`config.mk`:
```
export PLATFORM = asap7
export DESIGN_NAME = rx_frame_ctrl
export DESIGN_NICKNAME = d
export VERILOG_FILES = /design/src/rtl/rx_pkg.sv /design/src/rtl/sat_counter8.sv /design/src/rtl/rx_frame_ctrl.sv
export SDC_FILE = /design/constraint.sdc
export NUM_CORES = 1
export LEC_CHECK = 0
export BUFFER_PORTS_ARGS = -buffer_cell BUFx2_ASAP7_75t_R
export CORE_MARGIN = 1.5
export CORE_UTILIZATION = 55
export CORNER = TC
export DETAILED_ROUTE_END_ITERATION = 16
export PLACE_DENSITY_LB_ADDON = 0.2
export SYNTH_ARGS = -nofsm -noshare
export SYNTH_HDL_FRONTEND = slang
export SYNTH_SLANG_ARGS = --single-unit
```
`constraint.sdc`:
```
# times in ps, capacitances in fF
create_clock -name netclk -period 420 [get_ports netclk]
set_input_delay 0 -clock netclk [delete_from_list [all_inputs] [get_ports netclk]]
set_output_delay 0 -clock netclk [all_outputs]
set_load 5 [all_outputs]
```
`src/rtl/rx_pkg.sv`:
```
// Shared definitions for the receive frame controller: FSM encoding and frame
// framing constants used by the datapath and its statistics.
package rx_pkg;

    typedef enum logic [2:0] {
        IDLE,
        ADDR,
        RECV,
        DISCARD,
        HOLD
    } rx_state_t;

    localparam logic [7:0] BCAST_ADDR    = 8'hFF;
    localparam int         FCS_LEN       = 2;
    localparam int         MIN_FRAME_LEN = 6;

    function automatic logic addr_match(input logic [7:0] dest,
                                        input logic [7:0] station,
                                        input logic       promisc);
        return promisc || (dest == station) || (dest == BCAST_ADDR);
    endfunction

endpackage

```
`src/rtl/sat_counter8.sv`:
```
// Eight-bit statistics counter that sticks at 8'hFF instead of wrapping.
module sat_counter8 (
    input  logic       netclk,
    input  logic       reset,
    input  logic       inc,
    output logic [7:0] value
);

    always_ff @(posedge netclk or posedge reset) begin
        if (reset)
            value <= 8'h00;
        else if (inc && (value != 8'hFF))
            value <= value + 8'd1;
    end

endmodule

```
`src/rtl/rx_frame_ctrl.sv`:
```
// Receive frame controller: filters deframed bytes by destination, writes the
// accepted frame into a linear buffer and holds it until the host releases it.
module rx_frame_ctrl
    import rx_pkg::*;
#(
    parameter int ADDR_W = 8
) (
    input  logic              netclk,
    input  logic              reset,
    input  logic              byte_ready,
    input  logic [7:0]        din,
    input  logic              frame_complete,
    input  logic              frame_valid,
    input  logic              frame_abort,
    input  logic [7:0]        station_id,
    input  logic              promisc,
    output logic              buf_we,
    output logic [ADDR_W-1:0] buf_addr,
    output logic [7:0]        buf_wdata,
    output logic              rx_avail,
    output logic [ADDR_W:0]   rx_len,
    input  logic              rx_ack,
    output logic [7:0]        crc_err_cnt,
    output logic [7:0]        abort_cnt,
    output logic [7:0]        drop_cnt,
    output logic [7:0]        ovf_cnt
);

    localparam logic [ADDR_W:0] LAST_PTR = {1'b0, {ADDR_W{1'b1}}};
    localparam logic [ADDR_W:0] PTR_ONE  = (ADDR_W+1)'(1);
    localparam logic [ADDR_W:0] MIN_LEN  = (ADDR_W+1)'(MIN_FRAME_LEN);
    localparam logic [ADDR_W:0] FCS_SUB  = (ADDR_W+1)'(FCS_LEN);

    rx_state_t         state, state_next;
    logic              byte_q, complete_q, abort_q;
    logic              byte_ev, complete_ev, abort_ev;
    logic [ADDR_W:0]   wr_ptr, wr_ptr_next;
    logic [ADDR_W-1:0] wr_addr;
    logic              wr_en, hold_set, hold_clr;
    logic [ADDR_W:0]   hold_len;
    logic              inc_crc, inc_abort, inc_drop, inc_ovf;

    assign byte_ev     = byte_ready && !byte_q;
    assign complete_ev = frame_complete && !complete_q;
    assign abort_ev    = frame_abort && !abort_q;

    always_ff @(posedge netclk or posedge reset) begin
        if (reset)
            state <= IDLE;
        else
            state <= state_next;
    end

    // A byte arriving together with the closing flag is counted before the length test.
    always_comb begin
        state_next  = state;
        wr_ptr_next = wr_ptr;
        wr_addr     = wr_ptr[ADDR_W-1:0];
        wr_en       = 1'b0;
        hold_set    = 1'b0;
        hold_clr    = 1'b0;
        hold_len    = rx_len;
        inc_crc     = 1'b0;
        inc_abort   = 1'b0;
        inc_drop    = 1'b0;
        inc_ovf     = 1'b0;
        case (state)
            IDLE: begin
                wr_addr = '0;
                if (byte_ev) begin
                    if (addr_match(din, station_id, promisc)) begin
                        wr_en       = 1'b1;
                        wr_ptr_next = PTR_ONE;
                        state_next  = RECV;
                    end else begin
                        state_next  = DISCARD;
                    end
                end
            end
            ADDR, RECV: begin
                if (abort_ev) begin
                    inc_abort  = 1'b1;
                    state_next = IDLE;
                end else begin
                    if (byte_ev) begin
                        wr_en       = 1'b1;
                        wr_ptr_next = wr_ptr + PTR_ONE;
                    end
                    if (byte_ev && (wr_ptr == LAST_PTR)) begin
                        inc_ovf    = 1'b1;
                        state_next = DISCARD;
                    end else if (complete_ev) begin
                        if (!frame_valid) begin
                            inc_crc    = 1'b1;
                            state_next = IDLE;
                        end else if (wr_ptr_next < MIN_LEN) begin
                            inc_drop   = 1'b1;
                            state_next = IDLE;
                        end else begin
                            hold_set   = 1'b1;
                            hold_len   = wr_ptr_next - FCS_SUB;
                            state_next = HOLD;
                        end
                    end
                end
            end
            DISCARD: begin
                if (complete_ev || abort_ev)
                    state_next = IDLE;
            end
            HOLD: begin
                if (complete_ev)
                    inc_drop = 1'b1;
                if (rx_ack) begin
                    hold_clr   = 1'b1;
                    state_next = IDLE;
                end
            end
            default: state_next = IDLE;
        endcase
        if (state_next == IDLE)
            wr_ptr_next = '0;
    end

    always_ff @(posedge netclk or posedge reset) begin
        if (reset) begin
            byte_q     <= 1'b0;
            complete_q <= 1'b0;
            abort_q    <= 1'b0;
            wr_ptr     <= '0;
            buf_we     <= 1'b0;
            buf_addr   <= '0;
            buf_wdata  <= 8'h00;
            rx_avail   <= 1'b0;
            rx_len     <= '0;
        end else begin
            byte_q     <= byte_ready;
            complete_q <= frame_complete;
            abort_q    <= frame_abort;
            wr_ptr     <= wr_ptr_next;
            buf_we     <= wr_en;
            if (wr_en) begin
                buf_addr  <= wr_addr;
                buf_wdata <= din;
            end
            if (hold_set) begin
                rx_avail <= 1'b1;
                rx_len   <= hold_len;
            end else if (hold_clr) begin
                rx_avail <= 1'b0;
            end
        end
    end

    sat_counter8 u_crc_cnt   (.netclk(netclk), .reset(reset), .inc(inc_crc),   .value(crc_err_cnt));
    sat_counter8 u_abort_cnt (.netclk(netclk), .reset(reset), .inc(inc_abort), .value(abort_cnt));
    sat_counter8 u_drop_cnt  (.netclk(netclk), .reset(reset), .inc(inc_drop),  .value(drop_cnt));
    sat_counter8 u_ovf_cnt   (.netclk(netclk), .reset(reset), .inc(inc_ovf),   .value(ovf_cnt));

endmodule

```
Word level (Yosys, flattened, before mapping)
Index checks and enable logic that the tools add are counted.
{"block": "classes", "addsub": 6, "magnitude_cmp": 1, "n_eq_ne": 14, "muxes": 51, "n_bitwise": 3, "reduce_logical": 21}
{"cell": "$mux 9", "count": 7}
{"cell": "$add 8x1->8 const B", "count": 4}
{"cell": "$ne 8x8->1 const B", "count": 4}
{"cell": "$mux 1", "count": 31}
{"cell": "$mux 3", "count": 8}
{"cell": "$pmux 9 s2", "count": 1}
{"cell": "$pmux 3 s4", "count": 1}
{"cell": "$add 9x1->9 const B", "count": 1}
{"cell": "$eq 9x8->1 const B", "count": 1}
{"cell": "$lt 9x3->1 const B", "count": 1}
{"cell": "$ne 3x3->1 const B", "count": 3}
{"cell": "$sub 9x2->9 const B", "count": 1}
{"cell": "$eq 8x8->1", "count": 1}
{"cell": "$eq 8x8->1 const B", "count": 1}
{"cell": "$logic_and 1x1->1", "count": 8}
{"cell": "$mux 8", "count": 1}
{"cell": "$reduce_and 7->1", "count": 1}
{"cell": "$eq 3x2->1 const B", "count": 2}
{"cell": "$logic_not 3->1", "count": 2}
{"cell": "$pmux 1 s2", "count": 2}
{"cell": "$reduce_and 4->1", "count": 1}
{"cell": "$eq 3x1->1 const B", "count": 1}
{"cell": "$eq 3x3->1 const B", "count": 1}
{"cell": "$logic_not 1->1", "count": 3}
{"cell": "5 further kinds", "count": 9}
{"block": "word_totals", "ff_bits": 74, "inputBits": 24, "out_inout_bits": 59, "wordCells": 110}

Longest topological paths before layout
Gate-level depths: netlist (run 1).
{"block": "logic_depth", "ltp_word": 15, "depth_mapped": 8, "ltp_nobuf": 6}

Modules after synthesis
From an unflattened synthesis (run 1), not the netlist that was laid out.
{"block": "unflattened", "hier_cells": 439, "area_unflattened_um2": 63.263}
{"mod": "rx_frame_ctrl", "n_inst": 1, "cells_each": 259, "area_per_inst_um2": 38.127, "seq_area_each_um2": 15.921}
{"mod": "sat_counter8", "n_inst": 4, "cells_each": 45, "area_per_inst_um2": 6.284, "seq_area_each_um2": 3.033}

Least setup slack after synthesis (run 1)
OpenSTA, ideal clock, no wires.
{"block": "synth_path", "kind": "register to register", "startpoint": "register state[1]", "endpoint": "register u_ovf_cnt.value[6]", "setup_time_ps": 28.0, "arrival_time_ps": 316.2, "t_required_ps": 392.0, "slack_ps": 75.8, "path_stages_with_launch": 8, "path_buffers": 1, "period_less_slack_ps": 344.2, "cell_sequence": "DFFASRHQNx1 -> XNOR2x1 -> OR3x1 -> BUFx2 -> OR5x2 -> OR2x2 -> OR3x1 -> XNOR2x1"}
{"block": "synth_via", "elab_chain_cells": 4, "elab_cells_between_ends": 5, "cone_classes": "eq/ne (2); mux (1); reduce/logical (2)"}
{"item": "from (decl)", "line_no": "rx_frame_ctrl.sv:34", "rtl": "rx_state_t state, state_next;"}
{"item": "from (signal assigned)", "line_no": "rx_frame_ctrl.sv:51", "rtl": "state <= state_next;"}
{"item": "$eq 3x1->1 or $eq 3x2->1 (tied branches)", "line_no": "rx_frame_ctrl.sv:67", "rtl": "case (state)"}
{"item": "$reduce_or 2->1 (*)", "line_no": "rx_frame_ctrl.sv:67"}
{"item": "$mux 1 (*)", "line_no": "rx_frame_ctrl.sv:67"}
{"item": "$logic_and 1x1->1 (*)", "line_no": "sat_counter8.sv:12", "rtl": "else if (inc && (value != 8'hFF))"}
{"item": "to (signal assigned)", "line_no": "sat_counter8.sv:13", "rtl": "value <= value + 8'd1;"}
{"item": "to (decl)", "line_no": "sat_counter8.sv:6", "rtl": "output logic [7:0] value"}
Every way passes the cells marked *; elsewhere a longest branch is shown, timed or not.
A chain may end at the register's enable or synchronous reset.

Worst setup path in the final report (run 1)
{"block": "layout_path", "startpoint": "register wr_ptr[1]", "endpoint": "register rx_len[6]"}
{"block": "layout_via", "elab_chain_cells": 12, "elab_cells_between_ends": 17, "cone_classes": "add/sub (2); order compare (1); eq/ne (1); mux (9); bitwise (2); reduce/logical (2)"}
{"item": "from (decl)", "line_no": "rx_frame_ctrl.sv:37", "rtl": "logic [ADDR_W:0] wr_ptr, wr_ptr_next;"}
{"item": "from (signal assigned)", "line_no": "rx_frame_ctrl.sv:140", "rtl": "wr_ptr <= wr_ptr_next;"}
{"item": "$add 9x1->9", "line_no": "rx_frame_ctrl.sv:87", "rtl": "wr_ptr_next = wr_ptr + PTR_ONE;"}
{"item": "$mux 9", "line_no": "rx_frame_ctrl.sv:85", "rtl": "if (byte_ev) begin"}
{"item": "$mux 9", "line_no": "rx_frame_ctrl.sv:81", "rtl": "if (abort_ev) begin"}
{"item": "$mux 9", "line_no": "rx_frame_ctrl.sv:67"}
{"item": "$lt 9x3->1", "line_no": "rx_frame_ctrl.sv:96", "rtl": "end else if (wr_ptr_next < MIN_LEN) begin"}
{"item": "$mux 1", "line_no": "rx_frame_ctrl.sv:96"}
{"item": "$mux 1", "line_no": "rx_frame_ctrl.sv:93", "rtl": "if (!frame_valid) begin"}
{"item": "$mux 1", "line_no": "rx_frame_ctrl.sv:92", "rtl": "end else if (complete_ev) begin"}
{"item": "$mux 1", "line_no": "rx_frame_ctrl.sv:89", "rtl": "if (byte_ev && (wr_ptr == LAST_PTR)) begin"}
{"item": "$mux 1", "line_no": "rx_frame_ctrl.sv:81"}
{"item": "$mux 1", "line_no": "rx_frame_ctrl.sv:67"}
{"item": "$reduce_and 7->1 (no source line)"}
{"item": "to (signal assigned)", "line_no": "rx_frame_ctrl.sv:148", "rtl": "rx_len <= hold_len;"}
{"item": "to (decl)", "line_no": "rx_frame_ctrl.sv:21", "rtl": "output logic [ADDR_W:0] rx_len,"}
Parallel ways exist; a longest one is shown, timed or not. The select of a mux whose other input is x is not followed.

==> summary.md, run 1 <==
| Metric | Value |
|---|---|
| Critical path class | reg -> reg |
| Via count | 4377 |
| Synth Cell Area | 60.1 um^2 |
| Die area | 181 um^2 |
| # port buffers | 82 |
| Setup TNS Final | 0 ps |
| Die span in x | 13.4 um |
| Max IR drop VDD | around 4.3 mV |
| CTS tree | built |
| Longest Clk Path Bufs | 2 |
| Die Y | around 13 um |
| M2 WL | approximately 430 um |
| Worst-Margin Slew | ~200 ps |
| Fmax | 2820 MHz |
| WL/cell | roughly 1.7 um |
| Total track usage | 0.0818 |
| 1st-iter DRT viols | 73 |
| Max Slew Vio Count | 0 |
| Fraction of layout cells with a size suffix above 1 | 0.402 |
| Final Cell Area | roughly 76 um^2 |
| Leakage | 59.2 nW |
| Hold/Removal Path Class | in -> async |
| Critical Path Start Type | flip-flop |
| Seq/Total Area, Yosys | 0.467 |
| CP max FO | 12 |
| Total gr overflow | 0 |
| Diode count | 0 |
| Drt drc | 0 |
| Largest net degree at the start of global routing | 43 |
| Netlist cell types | 34 |
| Status | completed |
| Worst Clk Skew | around 5.6 ps |
| Tcrit/Tclk final | 0.845 |
| RSZ-0062 raised after global routing | false |
| CTS buffer count | 9 |
| M3 wire len | 587 um |
| RePlAce Congestion | 0.582 |
| Compound-Gate Fraction of Synth Area | 0.148 |
| Vias in the first global route | 4203 |
| # nets final | 636 |
| YS warnings | 1 |
| Placed cells | approximately 630 |
| Average size of a mapped cell | 0.148 um^2 |
| # fillers | 565 |
| Clock insertion delay at the later pin of the skew report | 63 ps |
| Hold Violations, Final | 0 |
| Commonest cells after routing, fill and taps aside | BUFx2 (139), DFFASRHQNx1 (74), TIEHIx1 (74), INVx1 (66), XNOR2x2 (35) |
| Minimum clock period | around 350 ps |
| Pwr/cell area | 8240 nW/um^2 |
| Adder-cell share of the synthesized area | 0 |
| Worst setup margin | 65.1 ps |
| Core area | approximately 110 um^2 |
| Main combinational cell family by area after synthesis | simple AND/OR/NAND/NOR gates |
| Crit path DAT | roughly 400 ps |
| Most common cell after layout, fill and taps aside | BUFx2 |
| Post-Route WL | roughly 1200 um |
| Drt first pass iters | 4 |
| Max Cap Viol | 0 |
| Clock root cell | BUFx2 |
| Hpwl dp | 880 um |
| Sink Count | 74 |
| Slew margin rel. | 0.393 |
| Largest area contributor in the netlist | DFFASRHQNx1 |
| Reg2reg setup slack | 65 ps |
| Post-CTS sizing | 0 |
| First-pass GRT wire length | 1960 um |
| #FFs+latches synth | 74 |
| Top Ports | 83 |
| Synth top area share | 0.467 |
| Crit end category | flip-flop |
| H-tree levels | 3 |
| Req. time, crit path | roughly 470 ps |
| Post-DP Area | 70.8 um^2 |
| Placement Setup Slack | 68.9 ps |
| Row cnt | 38 |
| DR WL M4 | 138 um |
| Simple-gate share of the synthesized area | 0.199 |
| Drt via density | about 6.3 |
| Worst R2R Start | wr_ptr[1] |
| Initial Utilization | 0.562 |
| Layout Cells excl Fill | 693 |
| Final setup vio count | 0 |
| Antenna-violating nets left | 0 |
| Leading post-synthesis cells by cell area | DFFASRHQNx1 (47%), XNOR2x2 (9.3%), INVx1 (4.9%) |
| Post-synthesis xor/xnor area fraction | 0.110 |
| Clock-pin slew on the worst setup and hold paths | 35 ps |
| CP Launch Point | wr_ptr[1] |
| Synthesized instance count | 406 |
| Synth-to-layout area growth | 26.4% |
final timing paths:
kind                       depth (start not counted)                  to
max                                                7           rx_len[6]
min                                                4           rx_len[2]
max reg2reg                                        7           rx_len[6]
min reg2reg                                        1           rx_len[8]
max in group asynchronous                          5  u_ovf_cnt.value[2]
min in group netclk                                5        buf_wdata[1]
worst max-delay path, stage by stage (launching register included):
cell	delay [ps]
DFFASRHQNx1	73
OR4x1	50
OR4x1	56
XNOR2x1	39
AO31x2	43
BUFx3	38
NAND2x1	15
OA21x2	23
stage by stage:
stage           util  hold slack, ps  power [mW]
6_report       0.710            2.19       0.626
5_1_grt        0.710          0.0254       0.647
4_1_cts        0.709            1.58       0.628
3_5_place_dp   0.662            10.3       0.479
3_3_place_gp   0.662            9.83       0.477
2_1_floorplan      -           -10.4       0.421
area by class of cell:
| type | count | area [um^2] | share of cell area |
|---|---|---|---|
| clock buffers | 16 | 1.74 | 0.0229 |
| flip-flops and latches | 74 | 28.1 | 0.370 |
| repair buffers | 139 | 10.3 | 0.136 |
| multi-input cells | 247 | 27.4 | 0.361 |
| tie cells | 74 | 3.24 | 0.0426 |
| well taps | 76 | 2.22 | 0.0292 |
| inverters | 67 | 2.95 | 0.0388 |
where the power goes:
group / internal, mW / total [mW] / switching, mW
clock: 0.0696 / 0.137 / 0.0676
sequential: 0.211 / 0.242 / 0.0308
combinational: 0.104 / 0.247 / 0.142
registers in the layout, indices dropped and copies added (netlist names), 8 cells and up:
register	cells
u_crc_cnt.value	8
u_ovf_cnt.value	8
buf_addr	8
u_drop_cnt.value	8
wr_ptr	9
rx_len	9
buf_wdata	8
u_abort_cnt.value	8
cells in the mapped netlist:
master	count
AND4x2	1
OA21x2	17
DFFASRHQNx1	74
AND4x1	8
BUFx3	1
AND5x1	3
AO221x1	2
OR4x1	8
AO31x2	1
BUFx4f	1
BUFx2	11
OA31x2	1
OR3x1	26
AO32x1	1
NAND2x1	24
OA211x2	9
XNOR2x1	3
OR5x1	5
OR2x2	8
OAI21x1	20
AND3x1	10
TIEHIx1	1
AND2x2	16
OR5x2	1
AOI21x1	2
NOR3x1	3
AOI22x1	1
XNOR2x2	35
NOR2x1	15
AO21x1	17
OAI22x1	7
BUFx6f	4
XOR2x2	3
INVx1	67
metal layers:
layer,vias up,GRT usage,part of all wire
M1,1673,-,-
M2,2387,0.177,0.36
M3,268,0.167,0.50
M4,49,0.0316,0.12
M5,0,0.0242,0.027
M6,0,0,0
M7,-,0,0
logic make-up (layout without fill, tap and decap cells):
group | after synthesis | in the layout
AND/OR/NAND/NOR | 128 | 128
buffers and inverters | 84 | 222
AO/OA/AOI/OAI | 78 | 78
flip-flops | 74 | 74
XOR/XNOR | 41 | 41
other | 1 | 74
what timing repair did:
item                      in CTS  in global routing
hold buffers                  45                  1
hold endpoints to repair      57                  1
setup buffers                  0                  0
(Power assumes the default switching activity.)
==> inputs of run 2 (changes only) <==
--- a/config.mk
+++ b/config.mk
@@ -7,7 +7,7 @@
 export LEC_CHECK = 0
 export BUFFER_PORTS_ARGS = -buffer_cell BUFx2_ASAP7_75t_R
 export CORE_MARGIN = 1.5
-export CORE_UTILIZATION = 55
+export CORE_UTILIZATION = 51
 export CORNER = TC
 export DETAILED_ROUTE_END_ITERATION = 16
 export PLACE_DENSITY_LB_ADDON = 0.2
==> constraint.sdc (replaced) <==
# times in ps, capacitances in fF
create_clock -name netclk -period 308 [get_ports netclk]
set_input_delay 0 -clock netclk [delete_from_list [all_inputs] [get_ports netclk]]
set_output_delay 0 -clock netclk [all_outputs]
set_load 5 [all_outputs]
==> summary.md, run 2 (synthesized netlist as in run 1, its figures left out) <==
| Metric | Value |
|---|---|
| Power Total | 868 uW |
| Vias in the first global route | 4348 |
| Leakage | ~68 nW |
| Minimum clock period | ~320 ps |
| Commonest cells after routing, fill and taps aside | BUFx2 (128), DFFASRHQNx1 (74), TIEHIx1 (74), INVx1 (66), BUFx3 (46) |
| Top Ports | 83 |
| CTS tree | built |
| Core area | 114 um^2 |
| Longest Clk Path Bufs | 2 |
| Max IR drop VDD | about 5.0 mV |
| Status | finished, violations left |
| Comb pwr share | 0.413 |
| Critical Path Start Type | flip-flop |
| Biggest regs | rx_len x9, wr_ptr x9 |
| Req. time, crit path | 354 ps |
| Clock insertion delay at the later pin of the skew report | 63 ps |
| Hold Violations, Final | 0 |
| Crit end category | flip-flop |
| Total gr overflow | 0 |
| RePlAce Congestion | 0.553 |
| Int Power | 527 uW |
| Crit path DAT | between 300 and 400 ps |
| DR WL M4 | ~110 um |
| Failing checks | negative setup slack |
| Via count | around 4500 |
| Post-Route WL | 1220 um |
| Drt drc | 0 |
| Die area | 192 um^2 |
| M2 WL | 453 um |
| Most common cell after layout, fill and taps aside | BUFx2 |
| CTS buffer count | 9 |
| # port buffers | 82 |
| Worst-Margin Slew | 124 ps |
| First-pass GRT wire length | ~2000 um |
| Synth-to-layout area growth | 33.3% |
| Die Y | 13.9 um |
| Drt via density | 6.13 |
| M3 wire len | 626 um |
| Setup TNS Final | -138 ps |
| Seq pwr share | 0.377 |
| Top sig layer | M5 |
| Hpwl dp | 903 um |
| Largest net degree at the start of global routing | between 70 and 80 |
| Die span in x | 13.9 um |
| RR Endpoint | rx_len[4] |
| Hold/Removal Path Class | in -> async |
| Row cnt | 39 |
| Pwr/cell area | 10800 nW/um^2 |
| RSZ-0062 raised after global routing | true |
| Worst Clk Skew | ~4 ps |
| Clock-pin slew on the worst setup and hold paths | 23 ps |
| Drt first pass iters | 3 |
| Sink Count | 74 |
| 1st-iter DRT viols | 108 |
| Critical path class | reg -> reg |
| WL/cell | about 1.7 um |
| Switch share | 0.392 |
| Initial Utilization | 0.528 |
| Diode count | 0 |
| R2R depth | 7 |
| H-tree levels | 3 |
| Reg2reg setup slack | -12 ps |
| Final setup vio count | 19 |
| Fmax | 3130 MHz |
| Worst setup margin | -11.8 ps |
| Clock power share | 0.210 |
| Max Slew Vio Count | 0 |
| Max Cap Viol | 0 |
| Slew margin rel. | 0.612 |
| Fraction of layout cells with a size suffix above 1 | 0.448 |
| Antenna-violating nets left | 0 |
| Tcrit/Tclk final | 1.04 |
| Clock root cell | BUFx4 |
| NetSw | 341 uW |
| Total track usage | 0.0778 |
| CP max FO | 6 |
| # nets final | 675 |
| Worst R2R Start | wr_ptr[6] |
[run 2: cell count changes in the layout (fill, tap and decap cells not counted), moves of 3 or more]
cell,delta
BUFx4,+9
BUFx6f,+3
INVx3,+3
NAND2x1,-5
NAND2x2,+5
BUFx3,+35
BUFx2,-11
[run 2: stage by stage]
| stage | hold WS, ps | cells | utilization | area [um^2] | setup WS [ps] |
|---|---|---|---|---|---|
| after floorplan | -10.4 | 479 | - | 63.7 | -25.2 |
| after global placement | 9.38 | 668 | 0.654 | 74.4 | -7.36 |
| after detailed placement | 9.65 | 668 | 0.654 | 74.4 | -10.4 |
| after CTS | 1.24 | 730 | 0.699 | 79.5 | -11.2 |
| after global routing | 3.30 | 734 | 0.704 | 80.1 | -17.4 |
| final | 2.77 | 734 | 0.704 | 80.1 | -11.8 |
[run 2: area by class of cell]
type	instances	area, um^2
fillers	630	33.7
flip-flops and latches	74	28.1
clock inverters	4	0.306
repair buffers	178	14.0
well taps	78	2.27
multi-input cells	247	27.9
clock buffers	12	1.34
inverters	67	2.95
tie cells	74	3.24
[run 2: how the worst max path moves through the flow]
stage | startpoint | to | slack (ps) | depth (start not counted)
after CTS | wr_ptr[7] | rx_len[4] | -11 | 7
after global routing | wr_ptr[6] | u_drop_cnt.value[5] | -17 | 6
final | wr_ptr[6] | rx_len[4] | -12 | 7
after floorplan | state[1] | u_ovf_cnt.value[6] | -25 | 7
after global placement | wr_ptr[7] | wr_ptr[0] | -7 | 6
after detailed placement | wr_ptr[7] | wr_ptr[0] | -10 | 6
[run 2: repair_timing]
action	in CTS	in global routing
endpoints found under the hold margin	90	0
setup endpoints to repair	24	36
hold buffers	44	0
cloned	1	2
setup buffers	1	2
resized for setup	2	7
pin swaps	5	14
[run 2: layer usage]
layer  up-vias  GRT usage
M1        1751          -
M2        2461      0.168
M3         234      0.160
M4          50     0.0280
M5           0     0.0248
M6           0          0
M7           -          0
[run 2: critical path, stage by stage, from the launching register on]
cell,delay (ps)
DFFASRHQNx1,64
OR4x1,44
OR4x1,52
XNOR2x1,39
AO31x2,37
BUFx6f,26
NAND2x2,10
OA31x2,29
[run 2: power by group through the flow]
| stage | Sequential [mW] | Combinational (mW) | Clock (mW) |
|---|---|---|---|
| 2_1_floorplan | 0.331 | 0.246 | 0 |
| 3_3_place_gp | 0.332 | 0.333 | 0 |
| 3_5_place_dp | 0.334 | 0.335 | 0 |
| 4_1_cts | 0.327 | 0.358 | 0.184 |
| 5_1_grt | 0.330 | 0.375 | 0.193 |
| 6_report | 0.327 | 0.358 | 0.182 |
==> inputs of run 3 (changes only) <==
--- a/config.mk
+++ b/config.mk
@@ -5,9 +5,10 @@
 export SDC_FILE = /design/constraint.sdc
 export NUM_CORES = 1
 export LEC_CHECK = 0
+export ABC_AREA = 1
 export BUFFER_PORTS_ARGS = -buffer_cell BUFx2_ASAP7_75t_R
 export CORE_MARGIN = 1.5
-export CORE_UTILIZATION = 51
+export CORE_UTILIZATION = 52
 export CORNER = TC
 export DETAILED_ROUTE_END_ITERATION = 16
 export PLACE_DENSITY_LB_ADDON = 0.2
==> summary.md, run 3 <==
| Metric | Value |
|---|---|
| Status | finished, violations left |
| Failing checks | negative setup slack |
| Seq/Total Area, Yosys | 0.431 |
| Most common cell after layout, fill and taps aside | BUFx2 |
| H-tree levels | 3 |
| Crit-path cells | NOR2x2 > INVx2 > NOR2x2 > NAND2x1 > NAND2x1 > NAND2x2 > NOR2x2 > NAND3x2 > NAND2x2 > BUFx6f > NAND2x1 > OA21x2 |
| Hold/Removal Path Class | in -> reg |
| Worst R2R Start | wr_ptr[0] |
| Vias in the first global route | between 4000 and 5000 |
| Max Slew Vio Count | 0 |
| Hold Crit Start | rx_ack |
| Switch share | 0.396 |
| Post-synth top flop | DFFASRHQNx1 |
| Synth Cell Area | around 65 um^2 |
| CTS tree | built |
| RR Endpoint | rx_len[6] |
| Hold endpoint | state[2] |
| 1st-iter DRT viols | 105 |
| M2 WL | 452 um |
| Power Total | 932 uW |
| Leading post-synthesis cells by cell area | DFFASRHQNx1 (43%), XOR2x2 (9.1%), INVx1 (5.5%) |
| Crit path DAT | 362 ps |
| Average size of a mapped cell | roughly 0.14 um^2 |
| Tcrit/Tclk final | 1.03 |
| Slew margin rel. | 0.624 |
| # port buffers | 82 |
| # fillers | around 630 |
| Worst hold slack | 6.20 ps |
| Worst Clk Skew | 4.45 ps |
| Longest Clk Path Bufs | 2 |
| Hold-critical path depth | 5 |
| Max IR drop VDD | 12.8 mV |
| Clock insertion delay at the later pin of the skew report | about 64 ps |
| Drt via density | 5.93 |
| Final Cell Area | 87.1 um^2 |
| Sink Count | 74 |
| Critical Path Start Type | flip-flop |
| Synthesized instance count | 463 |
| Critical path class | reg -> reg |
| Hold Violations, Final | 0 |
| Die Y | approximately 14 um |
| Multi-input logic area | between 30 and 40 um^2 |
| Row cnt | 41 |
| CP bufs+invs | 2 |
| R2R depth | 12 |
| Diode count | 0 |
| Largest area contributor in the netlist | DFFASRHQNx1 |
| Reg2reg setup slack | -8 ps |
| Clock power share | 0.223 |
| Most frequent cells after synthesis | INVx1 (82), DFFASRHQNx1 (74), NAND2x1 (40), NOR2x1 (40) |
| Drt first pass iters | 4 |
| Post-DP Area | between 80 and 90 um^2 |
| CP max FO | 7 |
| Leakage | 73.2 nW |
| # nets final | about 740 |
| Minimum clock period | 316 ps |
| Total track usage | 0.0813 |
| Final setup vio count | 14 |
| Netlist cell types | 31 |
| WL/cell | 1.57 um |
| Drt drc | 0 |
| Via count | 4784 |
| Max Cap Viol | 0 |
| Antenna-violating nets left | 0 |
| FFs w/ async S/R, synth | 1.00 |
| Core area | 124 um^2 |
| Hpwl dp | 968 um |
| Top Ports | 83 |
| Worst setup margin | -8.02 ps |
| NetSw | 369 uW |
| Crit end category | flip-flop |
| M3 wire len | around 650 um |
| #FFs+latches synth | 74 |
| DR WL M4 | 123 um |
| Die area | 201 um^2 |
| YS warnings | 1 |
| Clock root cell | BUFx4 |
| Top-count cell post-synth | INVx1 |
| Synth-to-layout area growth | 33.7% |
| Total gr overflow | 0 |
| Die span in x | between 10 and 15 um |
| Register cell area after layout | 28.1 um^2 |
| Initial Utilization | 0.526 |
| Req. time, crit path | 354 ps |
| Seq pwr share | 0.330 |
| Fmax | 3160 MHz |
| CTS buffer count | 9 |
| First-pass GRT wire length | 2130 um |
| Slowest cell on crit path | DFFASRHQNx1 |
| RePlAce Congestion | 0.552 |
| Worst-Margin Slew | 120 ps |
| Max stage delay on crit path | 70 ps |
| Fraction of layout cells with a size suffix above 1 | 0.425 |
| Comb pwr share | 0.446 |
| Post-Route WL | 1270 um |
| Clock-pin slew on the worst setup and hold paths | around 24 ps |
| Pwr/cell area | 10700 nW/um^2 |
| RSZ-0062 raised after global routing | true |
| Int Power | 563 uW |
| Commonest cells after routing, fill and taps aside | BUFx2 (128), INVx1 (77), DFFASRHQNx1 (74), TIEHIx1 (74), BUFx3 (43) |
| Synth top area share | 0.431 |
| Delay-heaviest family, CP | simple AND/OR/NAND/NOR gates |
| Biggest regs | rx_len x9, wr_ptr x9 |
| Largest net degree at the start of global routing | 48 |
## run 3: cell count changes in the layout (fill, tap and decap cells not counted), sizes merged, moves of 20 or more
cell	previous run	this run
XOR2	3	37
NOR2	15	48
XNOR2	38	6
OR3	26	3
AOI21	2	24
NAND2	24	45
AO21	17	37
INV	71	91
## run 3: cell families (layout without fill, tap and decap cells)
kind of cell / Yosys count / after routing / synth area share
and+or+nand+nor: 168 / 169 / 0.260
buffers and inverters: 95 / 283 / 0.0723
AOI/OAI and AO/OA: 82 / 82 / 0.130
DFF: 74 / 74 / 0.431
xor gates and xnor gates: 43 / 43 / 0.106
other: 1 / 74 / 0.000672
## run 3: routing by layer
layer	vias to the layer above	GRT usage	share of wire
M2	2615	0.174	0.36
M4	58	0.0313	0.097
M7	-	0	0
M3	234	0.166	0.51
M6	0	0	0
M1	1877	-	-
M5	0	0.0269	0.035
## run 3: stage by stage
| stage | worst slack, ps | util | setup TNS, ps | cells |
|---|---|---|---|---|
| 2_1_floorplan | -26.0 | - | -652 | 536 |
| 3_3_place_gp | -11.2 | 0.650 | -157 | 741 |
| 3_5_place_dp | -17.0 | 0.650 | -240 | 741 |
| 4_1_cts | -7.82 | 0.697 | -50.3 | 804 |
| 5_1_grt | -20.2 | 0.704 | -318 | 807 |
| 6_report | -8.02 | 0.704 | -44.9 | 807 |
## run 3: power groups by stage
| stage | Clock [mW] | Sequential, mW | Combinational (mW) |
|---|---|---|---|
| global route | 0.220 | 0.311 | 0.438 |
| CTS | 0.212 | 0.309 | 0.417 |
| detailed placement | 0 | 0.315 | 0.403 |
| floorplan | 0 | 0.316 | 0.302 |
| global placement | 0 | 0.314 | 0.398 |
| finish | 0.208 | 0.308 | 0.416 |
## run 3: timing repair
item                       4_1_cts  5_1_grt
setup endpoints to repair       31       41
hold buffers                    45        0
hold endpoints to repair        50        0
gates cloned                     1        0
pin swaps                        8       19
gates resized for setup         10       10
setup buffers                    1        3
## run 3: area by class of cell
cell class / instances / share of cell area
tie: 74 / 0.0372
clock inverter: 2 / 0.00218
sequential: 74 / 0.322
timing repair buffer: 178 / 0.163
multi-input combinational: 294 / 0.381
clock buffer: 14 / 0.0201
inverter: 89 / 0.0469
tap: 82 / 0.0275
## run 3: worst max path at each step
stage	from	end	slack, ps	depth (start not counted)
after global routing	wr_ptr[0]	rx_len[5]	-20	11
final	wr_ptr[0]	rx_len[6]	-8	12
after global placement	wr_ptr[1]	u_drop_cnt.value[1]	-11	12
after floorplan	wr_ptr[0]	wr_ptr[0]	-26	12
after CTS	wr_ptr[0]	rx_len[6]	-8	11
after detailed placement	wr_ptr[0]	u_drop_cnt.value[1]	-17	11
## run 3: worst min-delay path, delay by kind of cell
family	cells	cell delay (ps)
simple gates	2	45
buf+inv	3	39
